**src/rtl/can_pkg.sv**
```systemverilog
// can_pkg: states, CRC polynomial, field lengths and byte-count helper for the CAN receive sequencer
package can_pkg;
  typedef enum logic [3:0] {
    S_IDLE, S_ARB, S_CTRL, S_DATA, S_CRC, S_CRC_DEL, S_ACK, S_ACK_DEL, S_EOF, S_ERROR
  } can_state_e;
  localparam int CAN_CRC_BITS = 15;
  localparam logic [14:0] CAN_CRC_POLY = 15'h4599;
  localparam int ID_BASE = 11;
  localparam int ID_EXT = 18;
  localparam int DLC_W = 4;
  localparam int STUFF_RUN = 5;
  localparam int EOF_BITS = 7;
  localparam int IDLE_BITS = 11;
  function automatic logic [3:0] data_bytes(input logic [3:0] dlc, input logic rtr);
    return rtr ? 4'd0 : (dlc[3] ? 4'd8 : dlc);
  endfunction
endpackage

```
**src/rtl/can_crc15_unit.sv**
```systemverilog
// can_crc15_unit: CAN CRC-15 remainder register (clr over shift); zero flags a remainder of 0 once din is shifted in
module can_crc15_unit
  import can_pkg::*;
#(
  parameter int CRC_BITS = CAN_CRC_BITS,
  parameter logic [CRC_BITS-1:0] CRC_POLY = CAN_CRC_POLY
) (
  input  logic clk,
  input  logic rst_n,
  input  logic clr,
  input  logic shift,
  input  logic din,
  output logic zero
);
  logic [CRC_BITS-1:0] rem_q, rem_d, rem_n;
  always_comb begin
    rem_n = {rem_q[CRC_BITS-2:0], din} ^ (rem_q[CRC_BITS-1] ? CRC_POLY : '0);
    rem_d = clr ? '0 : (shift ? rem_n : rem_q);
  end
  // looks one bit ahead so the check lands on the strobe of the last CRC bit
  assign zero = rem_n == '0;
  always_ff @(posedge clk or negedge rst_n)
    if (!rst_n) rem_q <= '0;
    else rem_q <= rem_d;
endmodule

```
**src/rtl/can_rx_frame_ctrl.sv**
```systemverilog
// can_rx_frame_ctrl: CAN 2.0 receive sequencer (destuff, field tracking, CRC-15 check, frame/error report); CAN_RX_EXT_ID_EN enables 29-bit IDs
module can_rx_frame_ctrl
  import can_pkg::*;
(
  input  logic        clk,
  input  logic        rst_n,
  input  logic        bit_en,
  input  logic        rx_bit,
  output logic        busy,
  output logic        frame_valid,
  output logic [28:0] frame_id,
  output logic        frame_ext,
  output logic        frame_rtr,
  output logic [3:0]  frame_dlc,
  output logic [63:0] frame_data,
  output logic        crc_err,
  output logic        stuff_err,
  output logic        form_err
);
  can_state_e state_q, state_d;
  logic [5:0] cnt_q, cnt_d;
  logic [28:0] id_q, id_d, frame_id_q, frame_id_d;
  logic rtr_q, rtr_d, ext_q, ext_d, frame_rtr_q, frame_rtr_d, frame_ext_q, frame_ext_d;
  logic [3:0] dlc_q, dlc_d, frame_dlc_q, frame_dlc_d;
  logic [63:0] data_q, data_d, frame_data_q, frame_data_d;
  logic run_val_q, run_val_d;
  logic [2:0] run_len_q, run_len_d;
  logic frame_valid_q, frame_valid_d, crc_err_q, crc_err_d, stuff_err_q, stuff_err_d, form_err_q, form_err_d;
  logic stuff_due, destuff, crc_zero, crc_clr, crc_shift;
  logic [3:0] nb_ctrl, nb_data;
  assign nb_ctrl = data_bytes({dlc_q[2:0], rx_bit}, rtr_q);
  assign nb_data = data_bytes(dlc_q, rtr_q);
  can_crc15_unit #(.CRC_BITS(CAN_CRC_BITS), .CRC_POLY(CAN_CRC_POLY)) u_crc (
    .clk(clk), .rst_n(rst_n), .clr(crc_clr), .shift(crc_shift), .din(rx_bit), .zero(crc_zero)
  );
  always_comb begin
    state_d = state_q;
    cnt_d = cnt_q;
    id_d = id_q;
    rtr_d = rtr_q;
    ext_d = ext_q;
    dlc_d = dlc_q;
    data_d = data_q;
    run_val_d = run_val_q;
    run_len_d = run_len_q;
    crc_clr = 1'b0;
    crc_shift = 1'b0;
    frame_valid_d = 1'b0;
    crc_err_d = 1'b0;
    stuff_err_d = 1'b0;
    form_err_d = 1'b0;
    frame_id_d = frame_id_q;
    frame_ext_d = frame_ext_q;
    frame_rtr_d = frame_rtr_q;
    frame_dlc_d = frame_dlc_q;
    frame_data_d = frame_data_q;
    stuff_due = run_len_q == 3'(STUFF_RUN);
    // a stuff bit may still follow the last CRC bit, so CRC_DEL destuffs when one is due
    destuff = state_q inside {S_ARB, S_CTRL, S_DATA, S_CRC} || (state_q == S_CRC_DEL && stuff_due);
    if (bit_en) begin
      if (destuff && stuff_due) begin
        if (rx_bit == run_val_q) begin
          stuff_err_d = 1'b1;
          state_d = S_ERROR;
          cnt_d = '0;
        end else begin
          run_val_d = rx_bit;
          run_len_d = 3'd1;
        end
      end else begin
        cnt_d = cnt_q + 6'd1;
        if (destuff) begin
          run_val_d = rx_bit;
          run_len_d = (rx_bit == run_val_q) ? run_len_q + 3'd1 : 3'd1;
          crc_shift = 1'b1;
        end
        case (state_q)
          S_IDLE: begin
            cnt_d = '0;
            if (!rx_bit) begin
              // clearing alone equals clear-then-shift of the dominant SOF
              state_d = S_ARB;
              crc_clr = 1'b1;
              run_val_d = 1'b0;
              run_len_d = 3'd1;
              id_d = '0;
              ext_d = 1'b0;
              rtr_d = 1'b0;
              dlc_d = '0;
              data_d = '0;
            end
          end
          S_ARB: begin
            if (cnt_q == 6'(ID_BASE)) begin
              rtr_d = rx_bit;
              state_d = S_CTRL;
              cnt_d = '0;
            end else id_d = {id_q[27:0], rx_bit};
          end
          S_CTRL: begin
            // DLC is simply the last four bits shifted through
            dlc_d = {dlc_q[2:0], rx_bit};
            if (ext_q && cnt_q <= 6'(ID_EXT)) id_d = {id_q[27:0], rx_bit};
            if (ext_q && cnt_q == 6'(ID_EXT + 1)) rtr_d = rx_bit;
            if (cnt_q == (ext_q ? 6'(ID_EXT + 3 + DLC_W) : 6'(1 + DLC_W))) begin
              state_d = nb_ctrl == 4'd0 ? S_CRC : S_DATA;
              cnt_d = '0;
            end
            if (cnt_q == '0 && rx_bit) begin
`ifdef CAN_RX_EXT_ID_EN
              ext_d = 1'b1;
`else
              form_err_d = 1'b1;
              state_d = S_ERROR;
              cnt_d = '0;
`endif
            end
          end
          S_DATA: begin
            data_d[6'd63 - cnt_q] = rx_bit;
            if (cnt_q == {3'(nb_data - 4'd1), 3'b111}) begin
              state_d = S_CRC;
              cnt_d = '0;
            end
          end
          S_CRC: begin
            if (cnt_q == 6'(CAN_CRC_BITS - 1)) begin
              crc_err_d = !crc_zero;
              state_d = crc_zero ? S_CRC_DEL : S_ERROR;
              cnt_d = '0;
            end
          end
          S_CRC_DEL: begin
            form_err_d = !rx_bit;
            state_d = rx_bit ? S_ACK : S_ERROR;
            cnt_d = '0;
          end
          S_ACK: begin
            state_d = S_ACK_DEL;
            cnt_d = '0;
          end
          S_ACK_DEL: begin
            form_err_d = !rx_bit;
            state_d = rx_bit ? S_EOF : S_ERROR;
            cnt_d = '0;
          end
          S_EOF: begin
            if (!rx_bit) begin
              form_err_d = 1'b1;
              state_d = S_ERROR;
              cnt_d = '0;
            end else if (cnt_q == 6'(EOF_BITS - 1)) begin
              state_d = S_IDLE;
              cnt_d = '0;
              frame_valid_d = 1'b1;
              frame_id_d = id_q;
              frame_ext_d = ext_q;
              frame_rtr_d = rtr_q;
              frame_dlc_d = dlc_q;
              frame_data_d = data_q;
            end
          end
          S_ERROR: begin
            cnt_d = rx_bit ? cnt_q + 6'd1 : '0;
            if (rx_bit && cnt_q == 6'(IDLE_BITS - 1)) begin
              state_d = S_IDLE;
              cnt_d = '0;
            end
          end
          default: begin
            state_d = S_IDLE;
            cnt_d = '0;
          end
        endcase
      end
    end
  end
  always_ff @(posedge clk or negedge rst_n)
    if (!rst_n) begin
      state_q <= S_IDLE;
      cnt_q <= '0;
      id_q <= '0;
      rtr_q <= 1'b0;
      ext_q <= 1'b0;
      dlc_q <= '0;
      data_q <= '0;
      run_val_q <= 1'b0;
      run_len_q <= '0;
      frame_valid_q <= 1'b0;
      crc_err_q <= 1'b0;
      stuff_err_q <= 1'b0;
      form_err_q <= 1'b0;
      frame_id_q <= '0;
      frame_ext_q <= 1'b0;
      frame_rtr_q <= 1'b0;
      frame_dlc_q <= '0;
      frame_data_q <= '0;
    end else begin
      state_q <= state_d;
      cnt_q <= cnt_d;
      id_q <= id_d;
      rtr_q <= rtr_d;
      ext_q <= ext_d;
      dlc_q <= dlc_d;
      data_q <= data_d;
      run_val_q <= run_val_d;
      run_len_q <= run_len_d;
      frame_valid_q <= frame_valid_d;
      crc_err_q <= crc_err_d;
      stuff_err_q <= stuff_err_d;
      form_err_q <= form_err_d;
      frame_id_q <= frame_id_d;
      frame_ext_q <= frame_ext_d;
      frame_rtr_q <= frame_rtr_d;
      frame_dlc_q <= frame_dlc_d;
      frame_data_q <= frame_data_d;
    end
  assign busy = state_q != S_IDLE;
  assign frame_valid = frame_valid_q;
  assign crc_err = crc_err_q;
  assign stuff_err = stuff_err_q;
  assign form_err = form_err_q;
  assign frame_id = frame_id_q;
  assign frame_ext = frame_ext_q;
  assign frame_rtr = frame_rtr_q;
  assign frame_dlc = frame_dlc_q;
  assign frame_data = frame_data_q;
endmodule
```
**config.mk**
```make
export PLATFORM = ihp-sg13g2
export DESIGN_NAME = can_rx_frame_ctrl
export DESIGN_NICKNAME = d
export VERILOG_FILES = /design/src/rtl/can_pkg.sv /design/src/rtl/can_crc15_unit.sv /design/src/rtl/can_rx_frame_ctrl.sv
export SDC_FILE = /design/constraint.sdc
export NUM_CORES = 1
export LEC_CHECK = 0
export ABC_AREA = 1
export BUFFER_PORTS_ARGS = -buffer_cell sg13g2_buf_2
export CAP_MARGIN = 5
export CORE_UTILIZATION = 37
export CTS_BUF_LIST = sg13g2_buf_8 sg13g2_buf_16
export DETAILED_ROUTE_END_ITERATION = 10
export SLEW_MARGIN = 10
export SYNTH_ARGS = -nofsm -noshare
export SYNTH_HDL_FRONTEND = slang
export SYNTH_SLANG_ARGS = --single-unit
```
**constraint.sdc**
```tcl
create_clock -name clk -period 2.9 [get_ports clk]
set_input_delay 0.29 -clock clk [delete_from_list [all_inputs] [get_ports clk]]
set_output_delay 0.29 -clock clk [all_outputs]
set_load 0.005 [all_outputs]
```
**ihp-sg13g2_excerpts/config.mk**
```make
# Some lines of ihp-sg13g2/config.mk
# The design's config.mk overrides what is set with ?=.
export DONT_USE_CELLS += \
sg13g2_lgcp_1 \
sg13g2_sighold \
sg13g2_slgcp_1 \
sg13g2_dfrbp_2
export IO_PLACER_V ?= Metal2
export IO_PLACER_H ?= Metal3
export CORE_MARGIN ?= 17.5
export PLACE_DENSITY ?= 0.65
export MIN_ROUTING_LAYER    ?= Metal2
export MAX_ROUTING_LAYER    ?= Metal5
```
**ihp-sg13g2_excerpts/tech.lef**
```lef
# Some lines of ihp-sg13g2/lef/sg13g2_tech.lef
LAYER Metal2
  TYPE ROUTING ;
  DIRECTION VERTICAL ;
  PITCH 0.48 ;
  WIDTH 0.20 ;
END Metal2
LAYER Metal3
  TYPE ROUTING ;
  DIRECTION HORIZONTAL ;
  PITCH 0.42 ;
  WIDTH 0.20 ;
END Metal3
LAYER Metal4
  TYPE ROUTING ;
  DIRECTION VERTICAL ;
  PITCH 0.48 ;
  WIDTH 0.20 ;
END Metal4
LAYER Metal5
  TYPE ROUTING ;
  DIRECTION HORIZONTAL ;
  PITCH 0.42 ;
  WIDTH 0.20 ;
END Metal5
# Some lines of ihp-sg13g2/lef/sg13g2_stdcell.lef
SITE CoreSite
  CLASS CORE ;
  SIZE 0.48 BY 3.78 ;
END CoreSite
```
**ihp-sg13g2_excerpts/setRC.tcl**
```tcl
# Some lines of ihp-sg13g2/setRC.tcl
# kohm/um and pF/um, for estimates until the routed wires are extracted.
set_layer_rc -layer Metal2 -resistance 2.53519E-03 -capacitance 1.69121E-04
set_layer_rc -layer Metal3 -resistance 1.54329E-03 -capacitance 1.82832E-04
set_layer_rc -layer Metal4 -resistance 6.31424E-04 -capacitance 1.66454E-04
set_layer_rc -layer Metal5 -resistance 6.84051E-04 -capacitance 8.57431E-05
set_wire_rc -signal -resistance 2.07259E-03 -capacitance 1.73072E-04
set_wire_rc -clock -resistance 2.48603E-03 -capacitance 1.44812E-04
```
**ihp-sg13g2_excerpts/cells.lib**
```liberty
/* An excerpt, not the whole library; the values are those that the flow read. Cells: for some kinds
   of gate, the type with the most instances after synthesis (run 1). It also covers part of the
   worst setup path after synthesis (run 1). Some of that path's arcs have their delay table, in
   full. Other cells, attributes and tables are omitted. */
/* ihp-sg13g2/lib/sg13g2_stdcell_typ_1p20V_25C.lib */
library (sg13g2_stdcell_typ_1p20V_25C) {
  delay_model : table_lookup;
  capacitive_load_unit (1,pf);
  leakage_power_unit : "1pW";
  time_unit : "1ns";
  voltage_unit : "1V";
  nom_temperature : 25;
  nom_voltage : 1.2;
  operating_conditions (sg13g2_stdcell_typ_1p20V_25C) {
    process : 1;
    temperature : 25;
    voltage : 1.2;
  }
  lu_table_template (TIMING_DELAY_7x7ds1) {
    variable_1 : input_net_transition;
    variable_2 : total_output_net_capacitance;
  }
  cell (sg13g2_dfrbpq_1) {
    area : 48.9888;
    cell_leakage_power : 510.516;
    pin (Q) {
      direction : "output";
      function : "IQ";
      max_capacitance : 0.3;
    }
    pin (CLK) {
      direction : "input";
      capacitance : 0.00276968;
      rise_capacitance : 0.00296935;
      fall_capacitance : 0.00253673;
    }
    pin (D) {
      direction : "input";
      capacitance : 0.00141962;
      rise_capacitance : 0.00140953;
      fall_capacitance : 0.00142972;
    }
    pin (RESET_B) {
      direction : "input";
      capacitance : 0.00508666;
      rise_capacitance : 0.00509659;
      fall_capacitance : 0.00507838;
    }
    ff (IQ,IQN) {
      clear : "RESET_B'";
      clocked_on : "CLK";
      next_state : "D";
    }
  }
  cell (sg13g2_inv_1) {
    area : 5.4432;
    cell_leakage_power : 63.0032;
    pin (Y) {
      direction : "output";
      function : "!(A)";
      max_capacitance : 0.3;
    }
    pin (A) {
      direction : "input";
      capacitance : 0.00286745;
      rise_capacitance : 0.0029192;
      fall_capacitance : 0.00281571;
    }
  }
  cell (sg13g2_inv_8) {
    area : 18.144;
    pin (Y) {
      direction : "output";
      function : "!(A)";
      max_capacitance : 2.4;
      timing () {
        related_pin : "A";
        timing_sense : negative_unate;
        timing_type : combinational;
        cell_rise (TIMING_DELAY_7x7ds1) {
          index_1 ("0.0186, 0.0966, 0.174, 0.3294, 0.6408, 1.263, 2.5074");
          index_2 ("0.001, 0.1872, 0.312, 0.5184, 0.864, 1.44, 2.4");
          values ( \
            "0.0163317, 0.0846279, 0.12808, 0.199868, 0.319812, 0.520044, 0.853016", \
            "0.0300496, 0.127015, 0.172225, 0.244338, 0.364367, 0.565383, 0.897713", \
            "0.0366033, 0.160663, 0.211124, 0.285928, 0.406703, 0.606652, 0.940107", \
            "0.0441293, 0.212411, 0.276005, 0.363332, 0.492021, 0.694798, 1.02802", \
            "0.0523154, 0.28743, 0.373348, 0.487656, 0.642536, 0.864862, 1.20697", \
            "0.0593359, 0.384414, 0.507394, 0.663035, 0.869787, 1.14378, 1.53119", \
            "0.062054, 0.504316, 0.679407, 0.904246, 1.1909, 1.56416, 2.05753" \
          );
        }
      }
    }
    pin (A) {
      direction : "input";
      capacitance : 0.0224507;
      rise_capacitance : 0.0228521;
      fall_capacitance : 0.0220493;
    }
  }
  cell (sg13g2_nand2_1) {
    area : 7.2576;
    cell_leakage_power : 81.2456;
    pin (Y) {
      direction : "output";
      function : "!(A*B)";
      max_capacitance : 0.3;
    }
    pin (A) {
      direction : "input";
      capacitance : 0.00288593;
      rise_capacitance : 0.00292764;
      fall_capacitance : 0.00284422;
    }
    pin (B) {
      direction : "input";
      capacitance : 0.00297812;
      rise_capacitance : 0.00309603;
      fall_capacitance : 0.0028602;
    }
  }
  cell (sg13g2_nand2_2) {
    area : 10.8864;
    pin (Y) {
      direction : "output";
      function : "!(A*B)";
      max_capacitance : 0.6;
      timing () {
        related_pin : "B";
        timing_sense : negative_unate;
        timing_type : combinational;
        cell_fall (TIMING_DELAY_7x7ds1) {
          index_1 ("0.0186, 0.0966, 0.174, 0.3294, 0.6408, 1.263, 2.5074");
          index_2 ("0.001, 0.0468, 0.078, 0.1296, 0.216, 0.36, 0.6");
          values ( \
            "0.0335398, 0.133185, 0.199677, 0.309473, 0.493418, 0.799786, 1.31017", \
            "0.0573555, 0.170153, 0.237361, 0.347459, 0.53152, 0.838136, 1.34871", \
            "0.0707263, 0.201703, 0.271956, 0.383336, 0.567648, 0.874229, 1.38559", \
            "0.0874377, 0.253501, 0.332187, 0.450887, 0.638709, 0.946017, 1.45676", \
            "0.109149, 0.33448, 0.431088, 0.567201, 0.771483, 1.08904, 1.60204", \
            "0.141235, 0.454795, 0.580609, 0.752435, 0.993675, 1.34648, 1.8855", \
            "0.190172, 0.620193, 0.797667, 1.02807, 1.33693, 1.76615, 2.37824" \
          );
        }
      }
    }
    pin (A) {
      direction : "input";
      capacitance : 0.00559162;
      rise_capacitance : 0.00568422;
      fall_capacitance : 0.00549903;
    }
    pin (B) {
      direction : "input";
      capacitance : 0.00571313;
      rise_capacitance : 0.00595231;
      fall_capacitance : 0.00547395;
    }
  }
  cell (sg13g2_nor2_1) {
    area : 7.2576;
    cell_leakage_power : 82.9235;
    pin (Y) {
      direction : "output";
      function : "!(A+B)";
      max_capacitance : 0.3;
    }
    pin (A) {
      direction : "input";
      capacitance : 0.00304068;
      rise_capacitance : 0.00301218;
      fall_capacitance : 0.00306918;
    }
    pin (B) {
      direction : "input";
      capacitance : 0.00291906;
      rise_capacitance : 0.00299277;
      fall_capacitance : 0.00284534;
    }
  }
  cell (sg13g2_o21ai_1) {
    area : 9.072;
    cell_leakage_power : 126.64;
    pin (Y) {
      direction : "output";
      function : "!((A1+A2)*B1)";
      max_capacitance : 0.3;
      timing () {
        related_pin : "A1";
        timing_sense : negative_unate;
        timing_type : combinational;
        cell_rise (TIMING_DELAY_7x7ds1) {
          index_1 ("0.0186, 0.0966, 0.174, 0.3294, 0.6408, 1.263, 2.5074");
          index_2 ("0.001, 0.0234, 0.039, 0.0648, 0.108, 0.18, 0.3");
          values ( \
            "0.0668415, 0.223627, 0.330984, 0.508018, 0.804765, 1.29807, 2.12143", \
            "0.0953483, 0.256032, 0.363672, 0.540956, 0.837477, 1.33134, 2.15476", \
            "0.113884, 0.283765, 0.391799, 0.569293, 0.86581, 1.36012, 2.18272", \
            "0.14018, 0.334521, 0.447091, 0.626565, 0.923634, 1.41808, 2.24234", \
            "0.177062, 0.419033, 0.545726, 0.737104, 1.04045, 1.5361, 2.35958", \
            "0.230108, 0.545586, 0.69841, 0.92049, 1.25197, 1.76604, 2.59242", \
            "0.311662, 0.729801, 0.929623, 1.20332, 1.59581, 2.17108, 3.04503" \
          );
        }
      }
    }
    pin (A1) {
      direction : "input";
      capacitance : 0.00337155;
      rise_capacitance : 0.00346418;
      fall_capacitance : 0.00327892;
    }
    pin (A2) {
      direction : "input";
      capacitance : 0.0033406;
      rise_capacitance : 0.00352754;
      fall_capacitance : 0.00315366;
    }
    pin (B1) {
      direction : "input";
      capacitance : 0.00320963;
      rise_capacitance : 0.00329962;
      fall_capacitance : 0.00311964;
    }
  }
}
```
# == Use of the excerpt's cells after synthesis (run 1) ==
# synth_cell_usage
cell,n,total_area_um2
dfrbpq_1,229,11218.4
o21ai_1,220,1995.8
inv_1,142,772.9
nand2_1,131,950.7
nor2_1,93,675.0
nand2_2,52,566.1
inv_8,1,18.1
types not in the excerpt (23),266,3833.8
total,1134,20031.0

# == Slew, load and delay along the worst setup path after synthesis (run 1) ==
# Ideal clock, no wire load.
# synth_launch
path_type,reg-to-reg
launch_clock_arrival_ns,0.0000
# synth_path_arcs
cell,pins,edges,input_slew_ns,output_load_pF,cell_delay_ns,out_arrival_ns
dfrbpq_1,CLK->Q,rise->fall,0.0000,0.0084,0.1635,0.1635
buf_8,A->X,fall->fall,0.0358,0.0394,0.0848,0.2483
inv_8,A->Y,fall->rise,0.0307,0.0178,0.0250,0.2733
nor2_2,B->Y,rise->fall,0.0190,0.0112,0.0326,0.3059
nand2_2,A->Y,fall->rise,0.0296,0.0183,0.0494,0.3553
nand2_2,B->Y,rise->fall,0.0547,0.0055,0.0549,0.4101
nor2_2,B->Y,fall->rise,0.0331,0.0091,0.0603,0.4704
nand2_2,B->Y,rise->fall,0.0576,0.0261,0.1038,0.5742
nand2_2,A->Y,fall->rise,0.0949,0.0087,0.0537,0.6279
buf_8,A->X,rise->rise,0.0425,0.0328,0.0800,0.7079
nand2_2,A->Y,rise->fall,0.0308,0.0307,0.0985,0.8064
inv_4,A->Y,fall->rise,0.1017,0.0179,0.0494,0.8557
nand3_1,A->Y,rise->fall,0.0400,0.0084,0.0971,0.9528
buf_8,A->X,fall->fall,0.0980,0.1133,0.1409,1.0938
buf_16,A->X,fall->fall,0.0588,0.0328,0.0879,1.1817
o21ai_1,A1->Y,fall->rise,0.0234,0.0014,0.0715,1.2532
# synth_path_end
t_arrival_ns,1.2532
required_ns,2.7736
setup_slack_ns,1.5204

==> results, run 1 <==
- In the global route stage, overall resource usage came out at 0.0633.
- The die is about 270 um tall.
- The starting utilization of the core area is 0.374.
- The worst hold-check path type is in -> reg.
- The wire length on Metal2 is approximately 17000 um.
- The relative contribution of sequential cells to total power is 0.541.
- The sequential cells in the finished layout cover a total of ~11000 um^2.
- The area of the mapped netlist is between 20000 and 25000 um^2.
- At the pin with the least slew margin, the transition time is between 300 and 400 ps.
- The area share of the largest cell type after synthesis is 0.560.
- The vias after detailed routing is just under 8000.
- In this run the deepest clock path goes through 3 buffers.
- When the netlist entered floorplanning its net count stood at ~1100.
- Clock skew on the completed layout was measured at around 7.5 ps.
- The final RePlAce weighted congestion is approximately 0.51.
- For this run, the top clock speed supported by timing is approximately 0.46 GHz.
- The first global-routing pass estimated roughly 55000 um of wire.
- Setup repair after global routing left no endpoint under its margin.
- Counting the buffers created by CTS gives 38.
- The count of routing violations after the opening detailed-route iteration is 329.
- The number of max-capacitance violations reported is 0.
- Headroom to the max-slew limit came out at 0.860.
- The clock period could shrink to between 2000 and 2500 ps.
- The number of nets in the final layout is ~1300.
- The number of cells produced by synthesis is between 1000 and 1500.
- The floorplan step defined a core boundary enclosing roughly 54000 um^2.
- Summed over all layers, the global routing overflow is 0.
- For this design, the sink count on the clock tree is 229.
- Dividing total power by cell area gives a power density of between 300 and 400 nW/um^2.
- The hold violation total from the final report is 0.
- The width of the die is between 200 and 300 um.
- The first TritonRoute pass finished after 4 iterations.
- Across the VDD grid, the largest voltage drop is between 9 and 10 mV.
- Summed over all failing endpoints, the final setup total negative slack is 0 ps.
- The count of buffers inserted at the top-level ports is 106.
- The worst hold-check slack is roughly 230 ps.
- The via count of the first global-routing pass is ~8400.
- The number of antenna violations at the first check in global routing is 0.
- The tap cell count is 0.
- The total number of yosys warnings is 1.
- The total routed wirelength is ~35000 um.
- Of the cells placed in the final design, the portion with a size suffix greater than 1 is 0.169.
- Of the synthesized area, sequential elements account for 0.560.
- Wire segments on Metal3 add up to roughly 17000 um in the final route.
- The internal power consumption is roughly 7000 uW.
- TritonCTS built the clock tree.
- The worst-case reg-to-reg path depth is 13.
- The worst-skew pair later-pin latency is 290 ps.
- The switching power total is ~1900 uW.
- The run finished with clean final reports.
- The worst setup path is captured at a register.
- The clock tree synthesis step divided the H-tree into 3 levels.
- sg13g2_dfrbpq_1 takes more of the synthesized area than any other cell.
- STA puts the critical path data arrival time at about 2300 ps.
- The largest fanout on the critical path is 8.
- The repair_antennas step left the layout with diodes totalling 0.
- The cell sitting at the root of the clock tree is a sg13g2_buf_8.
- STA classifies the critical path startpoint as a register.
- Averaged over all synthesized cells, the footprint is around 18 um^2.
- After clock tree synthesis, the clock-pin slew on the worst setup and hold paths is 20 ps.
- The cell row count is between 60 and 70.
- The data required time of the worst path is approximately 3000 ps.
- The layout filler cell count is around 3200.
- Of the total power, the clock network draws 0.315.
- The floorplan die area is just over 70000 um^2.
- The post-detailed-route count of antenna-violating nets is 0.
- Yosys attributes the largest share of cell area to sg13g2_dfrbpq_1, sg13g2_o21ai_1, sg13g2_mux2_1.
- Of the total power, combinational logic draws 0.144.
- Counting instances in the post-synthesis netlist gives the leading cell types as sg13g2_dfrbpq_1, sg13g2_o21ai_1, sg13g2_inv_1.
- Of the total power, the share spent switching nets is 0.217.
- The number of cells traversed by the worst hold path is 3.
- Summing all multi-input logic gate instances after layout gives between 6000 and 7000 um^2.
- The number of cells upsized or downsized after cts is 0.
- Entering global routing, the biggest net connects 9 pins.
- The number of max-fanout violations in the final report is 0.
- The count of pins over their slew limit is 0.
- The number of top-level design ports is about 110.
- The cell with the most instances after synthesis is sg13g2_dfrbpq_1.
- The number of buffers added for setup after CTS is 0.
- The via-per-instance ratio is roughly 6.
- The register bit total from synthesis is 229.
- The number of buffers inserted by hold repair at cts is 0.
- The number of failing setup endpoints in the final timing report is 0.
- The reported leakage power is around 2.1 uW.
- Summed over all nets, wire length on Metal4 after detailed routing comes to 633 um.
- Detailed placement finished with a half-perimeter wire length of around 26000 um.
- The number of library cell types mapped by synthesis is 30.
- The layout overhead on the synthesized area is 10.7%.
- For this run, the leading register cell type out of synthesis is sg13g2_dfrbpq_1.
- Dividing the final minimum period by the clock period gives 0.754.
- Dividing the detail-routed wire length by the instance count gives about 26 um.
- The kind of critical path is reg -> reg.
- In the routed design, unresolved DRC markers number 0.
per-stage QoR:
step | setup WS (ps) | area [um^2] | instances | power (uW) | util
3_5_place_dp | 747 | 20500 | 1287 | 6080 | 0.382
3_3_place_gp | 822 | 20500 | 1287 | 6060 | 0.382
6_report | 713 | 22200 | 1329 | 8830 | 0.414
4_1_cts | 729 | 22200 | 1329 | 8870 | 0.414
5_1_grt | 468 | 22200 | 1329 | 9170 | 0.414
2_1_floorplan | 1520 | 20000 | 1134 | 5880 | -
power by group through the flow:
stage | clock, uW | sequential (uW) | combinational (uW)
finish | 2780 | 4780 | 1270
floorplan | 0 | 4760 | 1110
global route | 2930 | 4800 | 1440
CTS | 2820 | 4780 | 1270
global placement | 0 | 4810 | 1250
detailed placement | 0 | 4820 | 1260
sequential cells by signal, indices dropped and copies added, names as in the netlist:
| name | cells |
|---|---|
| stuff_err | 1 |
| state_q | 4 |
| frame_rtr | 1 |
| run_val_q | 1 |
| run_len_q | 3 |
| id_q | 29 |
| rtr_q | 1 |
| dlc_q | 4 |
| frame_id | 29 |
| frame_valid | 1 |
| frame_dlc | 4 |
| form_err | 1 |
| frame_data | 64 |
| data_q | 64 |
| cnt_q | 6 |
| crc_err | 1 |
| u_crc.rem_q | 15 |
final cells by class:
type | count | share of cell area
Clock buffer | 42 | 0.0761
Inverter | 151 | 0.0386
Tie cell | 1 | 0.000327
Sequential cell | 229 | 0.506
Multi-Input combinational cell | 692 | 0.300
Timing Repair Buffer | 214 | 0.0790
routing by layer:
metal   track usage  part of all wire
Metal2        0.146              0.50
Metal3        0.110              0.49
Metal4            0             0.018
Metal5            0                 0
critical path: stages (launching register included):
cell and delay, ps:
sg13g2_dfrbpq_1 300, sg13g2_nor2_1 120, sg13g2_nand2_2 70, sg13g2_nand2_2 50, sg13g2_nor2_2 70, sg13g2_nand2_2 130, sg13g2_nand2_2 80, sg13g2_buf_1 180
sg13g2_nand2_1 160, sg13g2_nor2b_1 300, sg13g2_buf_1 220, sg13g2_buf_1 190, sg13g2_nand3_1 110, sg13g2_o21ai_1 50
layout by cell type (no fill, tap or decap), drive strengths merged:
cell    count
a21oi      16
dfrbpq    229
a21o        3
and2        1
xnor2       7
nand2     183
nor2      103
inv       151
nand3      55
nand4       5
xor2        4
mux2       63
nand2b      3
tielo       1
buf       256
nor2b       6
nand3b      1
nor3       22
o21ai     220
worst paths after layout:
| path | start | end | slack [ps] |
|---|---|---|---|
| worst min-delay path | bit_en | stuff_err$_DFF_PN0_ | 230 |
| worst max register to register | state_q[0]$_DFFE_PN0P_ | id_q[17]$_DFFE_PN0P_ | 710 |
| max in group asynchronous | rst_n | data_q[55]$_DFFE_PN0P_ | 1780 |
| min in group asynchronous | rst_n | frame_id[18]$_DFFE_PN0P_ | 430 |
| worst max-delay path | state_q[0]$_DFFE_PN0P_ | id_q[17]$_DFFE_PN0P_ | 710 |
| worst min register to register | frame_data[49]$_DFFE_PN0P_ | frame_data[49]$_DFFE_PN0P_ | 290 |
cells by family (layout without fill, tap and decap cells):
kind of cell,after synthesis,count (layout),share of synthesized area
DFF,229,229,0.560
AOI/OAI and AO/OA,239,239,0.109
buffers and inverters,212,407,0.108
other,1,1,0.000362
muxes,63,63,0.0571
xor gates and xnor gates,11,11,0.00797
and+or+nand+nor,379,379,0.158
Note: power is estimated with default switching activity, not from simulation.
==> run 2: changes to the inputs <==
==> constraint.sdc (replaced) <==
create_clock -name clk -period 2.17 [get_ports clk]
set_input_delay 0.217 -clock clk [delete_from_list [all_inputs] [get_ports clk]]
set_output_delay 0.217 -clock clk [all_outputs]
set_load 0.005 [all_outputs]
==> run 2 against run 1 <==
Against the previous run: first-iteration DRC count increased by 14%; core utilization grew 0.26 points; worst setup slack got worse by 520 ps; routed wire length grew 1.9%; count of clock-buffer cells in the layout unchanged; worst hold slack got worse by 70 ps; flip-flop and latch count unchanged; clock power rose by 34%; final cell count rose by 0.90%.
==> results, run 2 (synthesis results as in run 1) <==
- Run status: finished, final reports clean (unchanged).
- The HPWL reported at the end of detailed placement is 26600 um (was 26100 um).
- The wire length on Metal2 is 17700 um (was 17200 um).
- The final worst clock skew came to 10.0 ps (was 7.49 ps).
- The data required time of the worst path is 2330 ps (was 3060 ps).
- The category of the worst setup path capture point is a register (unchanged).
- The reported leakage power was 2.09 uW (was 2.08 uW).
- The count of buffers inserted at the top-level ports came to 106 (unchanged).
- The number of antenna violations at the first check in global routing came to 0 (unchanged).
- The layout filler cell count is 3205 (was 3248).
- The clock sink count is 229 (unchanged).
- The count of antenna diodes in the layout is 0 (unchanged).
- The part of the total power dissipated in combinational logic is 0.147 (was 0.144).
- The post-detailed-route count of antenna-violating nets came to 0 (unchanged).
- The y dimension of the die is 268 um (unchanged).
- The smallest setup slack after layout is 190 ps (was 713 ps).
- The clock tree from TritonCTS is done (unchanged).
- The relative contribution of sequential cells to total power is 0.538 (was 0.541).
- The highest metal layer used by the detailed router is Metal4 (unchanged).
- The tap cell count is 0 (unchanged).
- The internal power consumption came to 9260 uW (was 6910 uW).
- The first-pass iteration count of the detailed router was 4 (unchanged).
- The starting utilization of the core area is 0.374 (unchanged).
- The number of failing setup endpoints in the final timing report was 0 (unchanged).
- The H-tree depth came to 3 (unchanged).
- The per-cell routed wire length was 26.3 um (was 26.1 um).
- The number of buffers added for setup after CTS is 0 (unchanged).
- The worst-skew pair later-pin latency was 300 ps (was 290 ps).
- The pre-CTS setup slack is 224 ps (was 747 ps).
- The global-route congestion overflow total is 0 (unchanged).
- The worst reg2reg path endpoint is frame_id[6]$_DFFE_PN0P_ (was id_q[17]$_DFFE_PN0P_).
- The total global routing track utilization is 0.0641 (was 0.0633).
- The clock tree root buffer cell is sg13g2_buf_8 (unchanged).
- The floorplan die area came to 71600 um^2 (unchanged).
- The number of buffers inserted by hold repair at cts came to 0 (unchanged).
- The total negative setup slack was 0 ps (unchanged).
- The startpoint of the most critical hold path is bit_en (unchanged).
- The via count of the first global-routing pass is 8495 (was 8424).
- The clock transition at the registers of the reported paths was 20 ps (about the same).
- The total area of multi-input combinational cells came to 6650 um^2 (unchanged).
- The switching share of power is 0.219 (was 0.217).
- The total clock buffers created by CTS is 38 (unchanged).
- The final RePlAce weighted congestion is 0.513 (was 0.509).
- The first-pass GRT wire length is 55400 um (was 55000 um).
- Commonest non-fill, non-tap cells in the layout: sg13g2_dfrbpq_1, sg13g2_o21ai_1, sg13g2_inv_1 (unchanged).
- The total Metal3 wirelength after detailed routing came to 17000 um (was 16800 um).
- The cell row count is 61 (unchanged).
- The origin of the critical flop-to-flop path is state_q[0]$_DFFE_PN0P_ (unchanged).
- The final critical-path share of the clock period is 0.912 (was 0.754).
- The layout overhead on the synthesized area was 11.4% (was 10.7%).
- The kind of critical path is reg -> reg (unchanged).
- The number of cells traversed by the worst hold path was 3 (unchanged).
- The number of nets in the final layout is 1343 (was 1331).
- The number of top-level design ports is 108 (unchanged).
- The remaining design rule violation count is 0 (unchanged).
- The worst-margin pin slew is 310 ps (was 350 ps).
- The total power after layout was 11900 uW (was 8830 uW).
- The worst hold-check path type is in -> reg (unchanged).
- The worst max-slew margin expressed relative to the limit was 0.876 (was 0.860).
- The number of max-capacitance violations reported is 0 (unchanged).
- The most common cell after layout, fill and taps aside is sg13g2_dfrbpq_1 (unchanged).
- The vias after detailed routing was 8077 (was 7956).
- The clock network fraction of design power is 0.314 (was 0.315).
- The worst-case reg-to-reg path depth is 16 (was 13).
- The hold violation total from the final report came to 0 (unchanged).
- The register cell area after layout is 11200 um^2 (unchanged).
- The timing-limited maximum frequency is 0.505 GHz (was 0.457 GHz).
- The via-per-instance ratio is 6.02 (was 5.99).
- The switching power total was 2600 uW (was 1920 uW).
- The startpoint class of the critical path is a register (unchanged).
- The number of buffers between clock root and the deepest sink is 3 (unchanged).
- The power density over the cells is 532 nW/um^2 (was 398 nW/um^2).
- The fraction of layout cells with a size suffix above 1 is 0.173 (was 0.169).
- The final critical delay including setup and external delays is 1980 ps (was 2190 ps).
- The pin count of the biggest net entering global routing came to 9 (unchanged).
- The area of placed instances is 20600 um^2 (was 20500 um^2).
- The core footprint is 53600 um^2 (unchanged).
- The arrival time at the worst endpoint is 2140 ps (was 2340 ps).
- RSZ-0062 raised after global routing: no (unchanged).
- The largest fanout on the critical path is 8 (unchanged).
- The width of the die is 268 um (unchanged).
- The count of routing violations after the opening detailed-route iteration is 375 (was 329).
- The total routed wirelength was 35300 um (was 34600 um).
- The count of pins over their slew limit is 0 (unchanged).
- The final design area excluding fillers came to 22300 um^2 (was 22200 um^2).
- The number of max-fanout violations in the final report is 0 (unchanged).
- The peak ir drop on the vdd network was 12.7 mV (was 9.67 mV).
- The endpoint of the worst hold-timing path is stuff_err$_DFF_PN0_ (unchanged).
- The number of cells upsized or downsized after cts is 0 (unchanged).
- The total Metal4 wirelength after detailed routing came to 566 um (was 633 um).
- The reg2reg setup slack came to 190 ps (was 710 ps).
==> run 2: changes by cell type in the layout (fill, tap and decap cells not counted), sizes merged <==
cell	before	now
buf	256	268
==> run 2: power by group through the flow <==
stage / clock network [uW] / logic, uW / registers, uW
after floorplan: 0 / 1490 / 6360
after detailed placement: 0 / 1730 / 6440
after global routing: 3920 / 1960 / 6420
after global placement: 0 / 1700 / 6430
after CTS: 3780 / 1740 / 6390
final: 3730 / 1750 / 6390
==> run 2: metrics by stage <==
stage	hold slack, ps	utilization	cells
after floorplan	266	-	1134
after global placement	277	0.385	1298
after detailed placement	282	0.385	1299
after CTS	160	0.416	1341
after global routing	166	0.416	1341
final	164	0.416	1341
==> run 2: layout make-up <==
cell class	instances	share of cell area
Sequential cell	229	0.503
Multi-Input combinational cell	692	0.298
Timing Repair Buffer	226	0.0847
Clock buffer	42	0.0756
Inverter	151	0.0384
Tie cell	1	0.000325
==> run 2: worst max path at each step <==
stage	start	endpoint	slack, ps	cells after the start
after floorplan	state_q[0]$_DFFE_PN0P_	data_q[15]$_DFFE_PN0P_	790	15
after global placement	state_q[0]$_DFFE_PN0P_	data_q[51]$_DFFE_PN0P_	300	12
after detailed placement	state_q[0]$_DFFE_PN0P_	frame_id[4]$_DFFE_PN0P_	220	16
after CTS	state_q[0]$_DFFE_PN0P_	frame_id[6]$_DFFE_PN0P_	200	16
after global routing	state_q[0]$_DFFE_PN0P_	frame_id[5]$_DFFE_PN0P_	10	16
final	state_q[0]$_DFFE_PN0P_	frame_id[6]$_DFFE_PN0P_	190	16
==> run 2: critical path, stage by stage, from the launching register on <==
cell	delay, ps
sg13g2_dfrbpq_1	300
sg13g2_inv_8	60
sg13g2_nor2_2	90
sg13g2_nand2_2	120
sg13g2_nand2_2	70
sg13g2_nor2_2	40
sg13g2_nand2_2	90
sg13g2_nand2_2	120
sg13g2_nand2_2	120
sg13g2_inv_4	50
sg13g2_nand2_2	80
sg13g2_buf_4	150
sg13g2_buf_2	130
sg13g2_buf_1	100
sg13g2_buf_1	190
sg13g2_nand2_2	80
sg13g2_o21ai_1	50
==> run 2: layer usage <==
metal / up-vias / global-route usage
Metal1: 4271 / -
Metal2: 3687 / 0.147
Metal3: 119 / 0.112
Metal4: 0 / 0
Metal5: - / 0
==> run 3: changes to the inputs <==
--- a/config.mk
+++ b/config.mk
@@ -11,6 +11,7 @@
 export CORE_UTILIZATION = 37
 export CTS_BUF_LIST = sg13g2_buf_8 sg13g2_buf_16
 export DETAILED_ROUTE_END_ITERATION = 10
+export PLACE_DENSITY_LB_ADDON = 0.15
 export SLEW_MARGIN = 10
 export SYNTH_ARGS = -nofsm -noshare
 export SYNTH_HDL_FRONTEND = slang
==> run 3 against run 2 <==
Against the previous run: sequential share of layout area decreased by 0.25 points; worst hold slack got worse by 6.0 ps; flip-flop and latch count unchanged; total power increased by 0.24%; critical path type unchanged; largest power group unchanged.
==> results, run 3 (synthesis results as in run 1) <==
- Run status: finished, final reports clean (unchanged).
- The count of routing violations after the opening detailed-route iteration came to 303 (was 375).
- The total clock buffers created by CTS was 38 (unchanged).
- The via count of the first global-routing pass came to 8696 (was 8495).
- The cell type group with the largest total delay on the critical path is simple AND/OR/NAND/NOR gates (unchanged).
- The launching element of the worst setup path is state_q[1]$_DFFE_PN0P_ (was state_q[0]$_DFFE_PN0P_).
- The number of buffers between clock root and the deepest sink was 3 (unchanged).
- The reported leakage power came to 2.07 uW (was 2.09 uW).
- The core footprint came to 53600 um^2 (unchanged).
- The y dimension of the die is 268 um (unchanged).
- The H-tree depth came to 3 (unchanged).
- The post-route core utilization was 0.419 (was 0.416).
- The number of standard cells in the final layout excluding fillers came to 1352 (was 1341).
- The timing-limited maximum frequency is 0.540 GHz (was 0.505 GHz).
- The worst hold-check slack came to 158 ps (was 164 ps).
- The vias after detailed routing is 8033 (was 8077).
- The total negative setup slack is 0 ps (unchanged).
- The clock transition at the registers of the reported paths came to 20 ps (about the same).
- The layout filler cell count is 3272 (was 3205).
- The number of max-fanout violations in the final report is 0 (unchanged).
- The worst max-slew margin expressed relative to the limit is 0.850 (was 0.876).
- The longest individual stage delay on the worst path came to 250 ps (was 300 ps).
- The tap cell count is 0 (unchanged).
- The worst-margin pin slew came to 376 ps (was 310 ps).
- The clock sink count is 229 (unchanged).
- The number of nets in the final layout is 1354 (was 1343).
- The final critical-path share of the clock period was 0.853 (was 0.912).
- Commonest non-fill, non-tap cells in the layout: sg13g2_dfrbpq_1, sg13g2_o21ai_1, sg13g2_inv_1 (unchanged).
- The most prevalent standard cell on the critical path is sg13g2_nand2_2 (unchanged).
- The combined buffer and inverter count along the critical path came to 4 (was 6).
- The largest fanout on the critical path is 8 (unchanged).
- RSZ-0062 raised after global routing: no (unchanged).
- The arrival time at the worst endpoint is 2010 ps (was 2140 ps).
- The clock tree from TritonCTS is done (unchanged).
- The peak ir drop on the vdd network is 7.40 mV (was 12.7 mV).
- The data required time of the worst path is 2330 ps (about the same).
- The clock tree root buffer cell is sg13g2_buf_8 (unchanged).
- The worst-skew pair later-pin latency was 300 ps (about the same).
- The number of antenna violations at the first check in global routing is 0 (unchanged).
- The total global routing track utilization was 0.0661 (was 0.0641).
- The count of pins over their slew limit is 0 (unchanged).
- The post-detailed-route count of antenna-violating nets came to 0 (unchanged).
- The starting utilization of the core area was 0.374 (unchanged).
- The HPWL reported at the end of detailed placement is 26900 um (was 26600 um).
- The library cell contributing the largest single delay on the critical path is sg13g2_dfrbpq_1 (unchanged).
- The layout overhead on the synthesized area is 11.9% (was 11.4%).
- The number of top-level design ports is 108 (unchanged).
- The worst hold-check path type is in -> reg (unchanged).
- The origin of the critical flop-to-flop path is state_q[1]$_DFFE_PN0P_ (was state_q[0]$_DFFE_PN0P_).
- The category of the worst setup path capture point is a register (unchanged).
- The fraction of layout cells with a size suffix above 1 is 0.182 (was 0.173).
- The startpoint class of the critical path is a register (unchanged).
- The width of the die was 268 um (unchanged).
- The remaining design rule violation count was 0 (unchanged).
- The count of antenna diodes in the layout is 0 (unchanged).
- The hold violation total from the final report was 0 (unchanged).
- The number of max-capacitance violations reported is 0 (unchanged).
- The total power after layout was 11900 uW (about the same).
- The floorplan die area is 71600 um^2 (unchanged).
- The count of buffers inserted at the top-level ports is 106 (unchanged).
- The global-route congestion overflow total was 0 (unchanged).
- The post-placement cell count is 1304 (was 1299).
- The reg2reg setup slack was 320 ps (was 190 ps).
- The first-pass GRT wire length was 56800 um (was 55400 um).
- The via-per-instance ratio is 5.94 (was 6.02).
- The total routed wirelength is 35800 um (was 35300 um).
- The final RePlAce weighted congestion was 0.494 (was 0.513).
- The first-pass iteration count of the detailed router is 4 (unchanged).
- The most common cell after layout, fill and taps aside is sg13g2_dfrbpq_1 (unchanged).
- The pin count of the biggest net entering global routing is 9 (unchanged).
- The kind of critical path is reg -> reg (unchanged).
- The per-cell routed wire length is 26.5 um (was 26.3 um).
- The power density over the cells is 530 nW/um^2 (was 532 nW/um^2).
- The final critical delay including setup and external delays is 1850 ps (was 1980 ps).
- The number of failing setup endpoints in the final timing report was 0 (unchanged).
- The final worst clock skew came to 17.3 ps (was 10.0 ps).
- The cell row count is 61 (unchanged).
- Cells along the critical path: nor2_2, nand2_2, nand2_2, nor2_2, nand2_2, nand2_2, nand2_1, a21oi_2, buf_4, buf_4, buf_1, buf_2, o21ai_1, nand2_1, o21ai_1 (was inv_8, nor2_2, nand2_2, nand2_2, nor2_2, nand2_2, nand2_2, nand2_2, inv_4, nand2_2, buf_4, buf_2, buf_1, buf_1, nand2_2, o21ai_1).
- The startpoint of the most critical hold path is bit_en (unchanged).
-- run 3: cell types whose count changed in the layout (fill, tap and decap cells not counted) --
cell / delta
sg13g2_dfrbpq_1: -1
sg13g2_buf_8: +1
sg13g2_buf_2: +13
sg13g2_buf_1: -2
sg13g2_buf_4: -1
sg13g2_dfrbpq_2: +1
-- run 3: repair_timing --
action | 4_1_cts | 5_1_grt
hold buffers | 0 | 0
gates resized for setup | 0 | 2
setup buffers | 0 | 6
endpoints found under the setup margin | 0 | 10
-- run 3: worst paths after layout --
check / cells past startpoint / endpoint
setup / recovery: 15 / data_q[12]$_DFFE_PN0P_
hold / removal: 3 / stuff_err$_DFF_PN0_
setup reg to reg: 15 / data_q[12]$_DFFE_PN0P_
hold reg to reg: 2 / frame_id[14]$_DFFE_PN0P_
max in group asynchronous: 4 / data_q[15]$_DFFE_PN0P_
min in group asynchronous: 2 / cnt_q[1]$_DFFE_PN0P_
-- run 3: per-layer routing --
layer / GRT usage / wire, um
Metal4: 0.000240 / 788
Metal3: 0.115 / 17200
Metal5: 0 / 0
Metal2: 0.152 / 17800
-- run 3: where the power goes --
part           internal, uW  switching (uW)
Clock                  2480            1270
Sequential             6220             168
Combinational           572            1180
-- run 3: area by class of cell --
class                   count  area (um^2)  area share
flip-flops and latches    229        11200       0.500
inverters                 151          856      0.0382
clock buffers              42         1690      0.0753
repair buffers            237         2000      0.0893
multi-input cells         692         6650       0.297
tie cells                   1         7.26    0.000324
-- run 3: worst min-delay path, delay by kind of cell --
kind / cells / cell delay (ps)
buffers and inverters: 1 / 70
and+or+nand+nor: 2 / 130
-- run 3: per-stage QoR --
step | area [um^2] | worst slack [ps]
2_1_floorplan | 20000 | 790
3_3_place_gp | 20700 | 288
3_5_place_dp | 20700 | 59.7
4_1_cts | 22400 | 38.3
5_1_grt | 22400 | 67.6
6_report | 22400 | 318
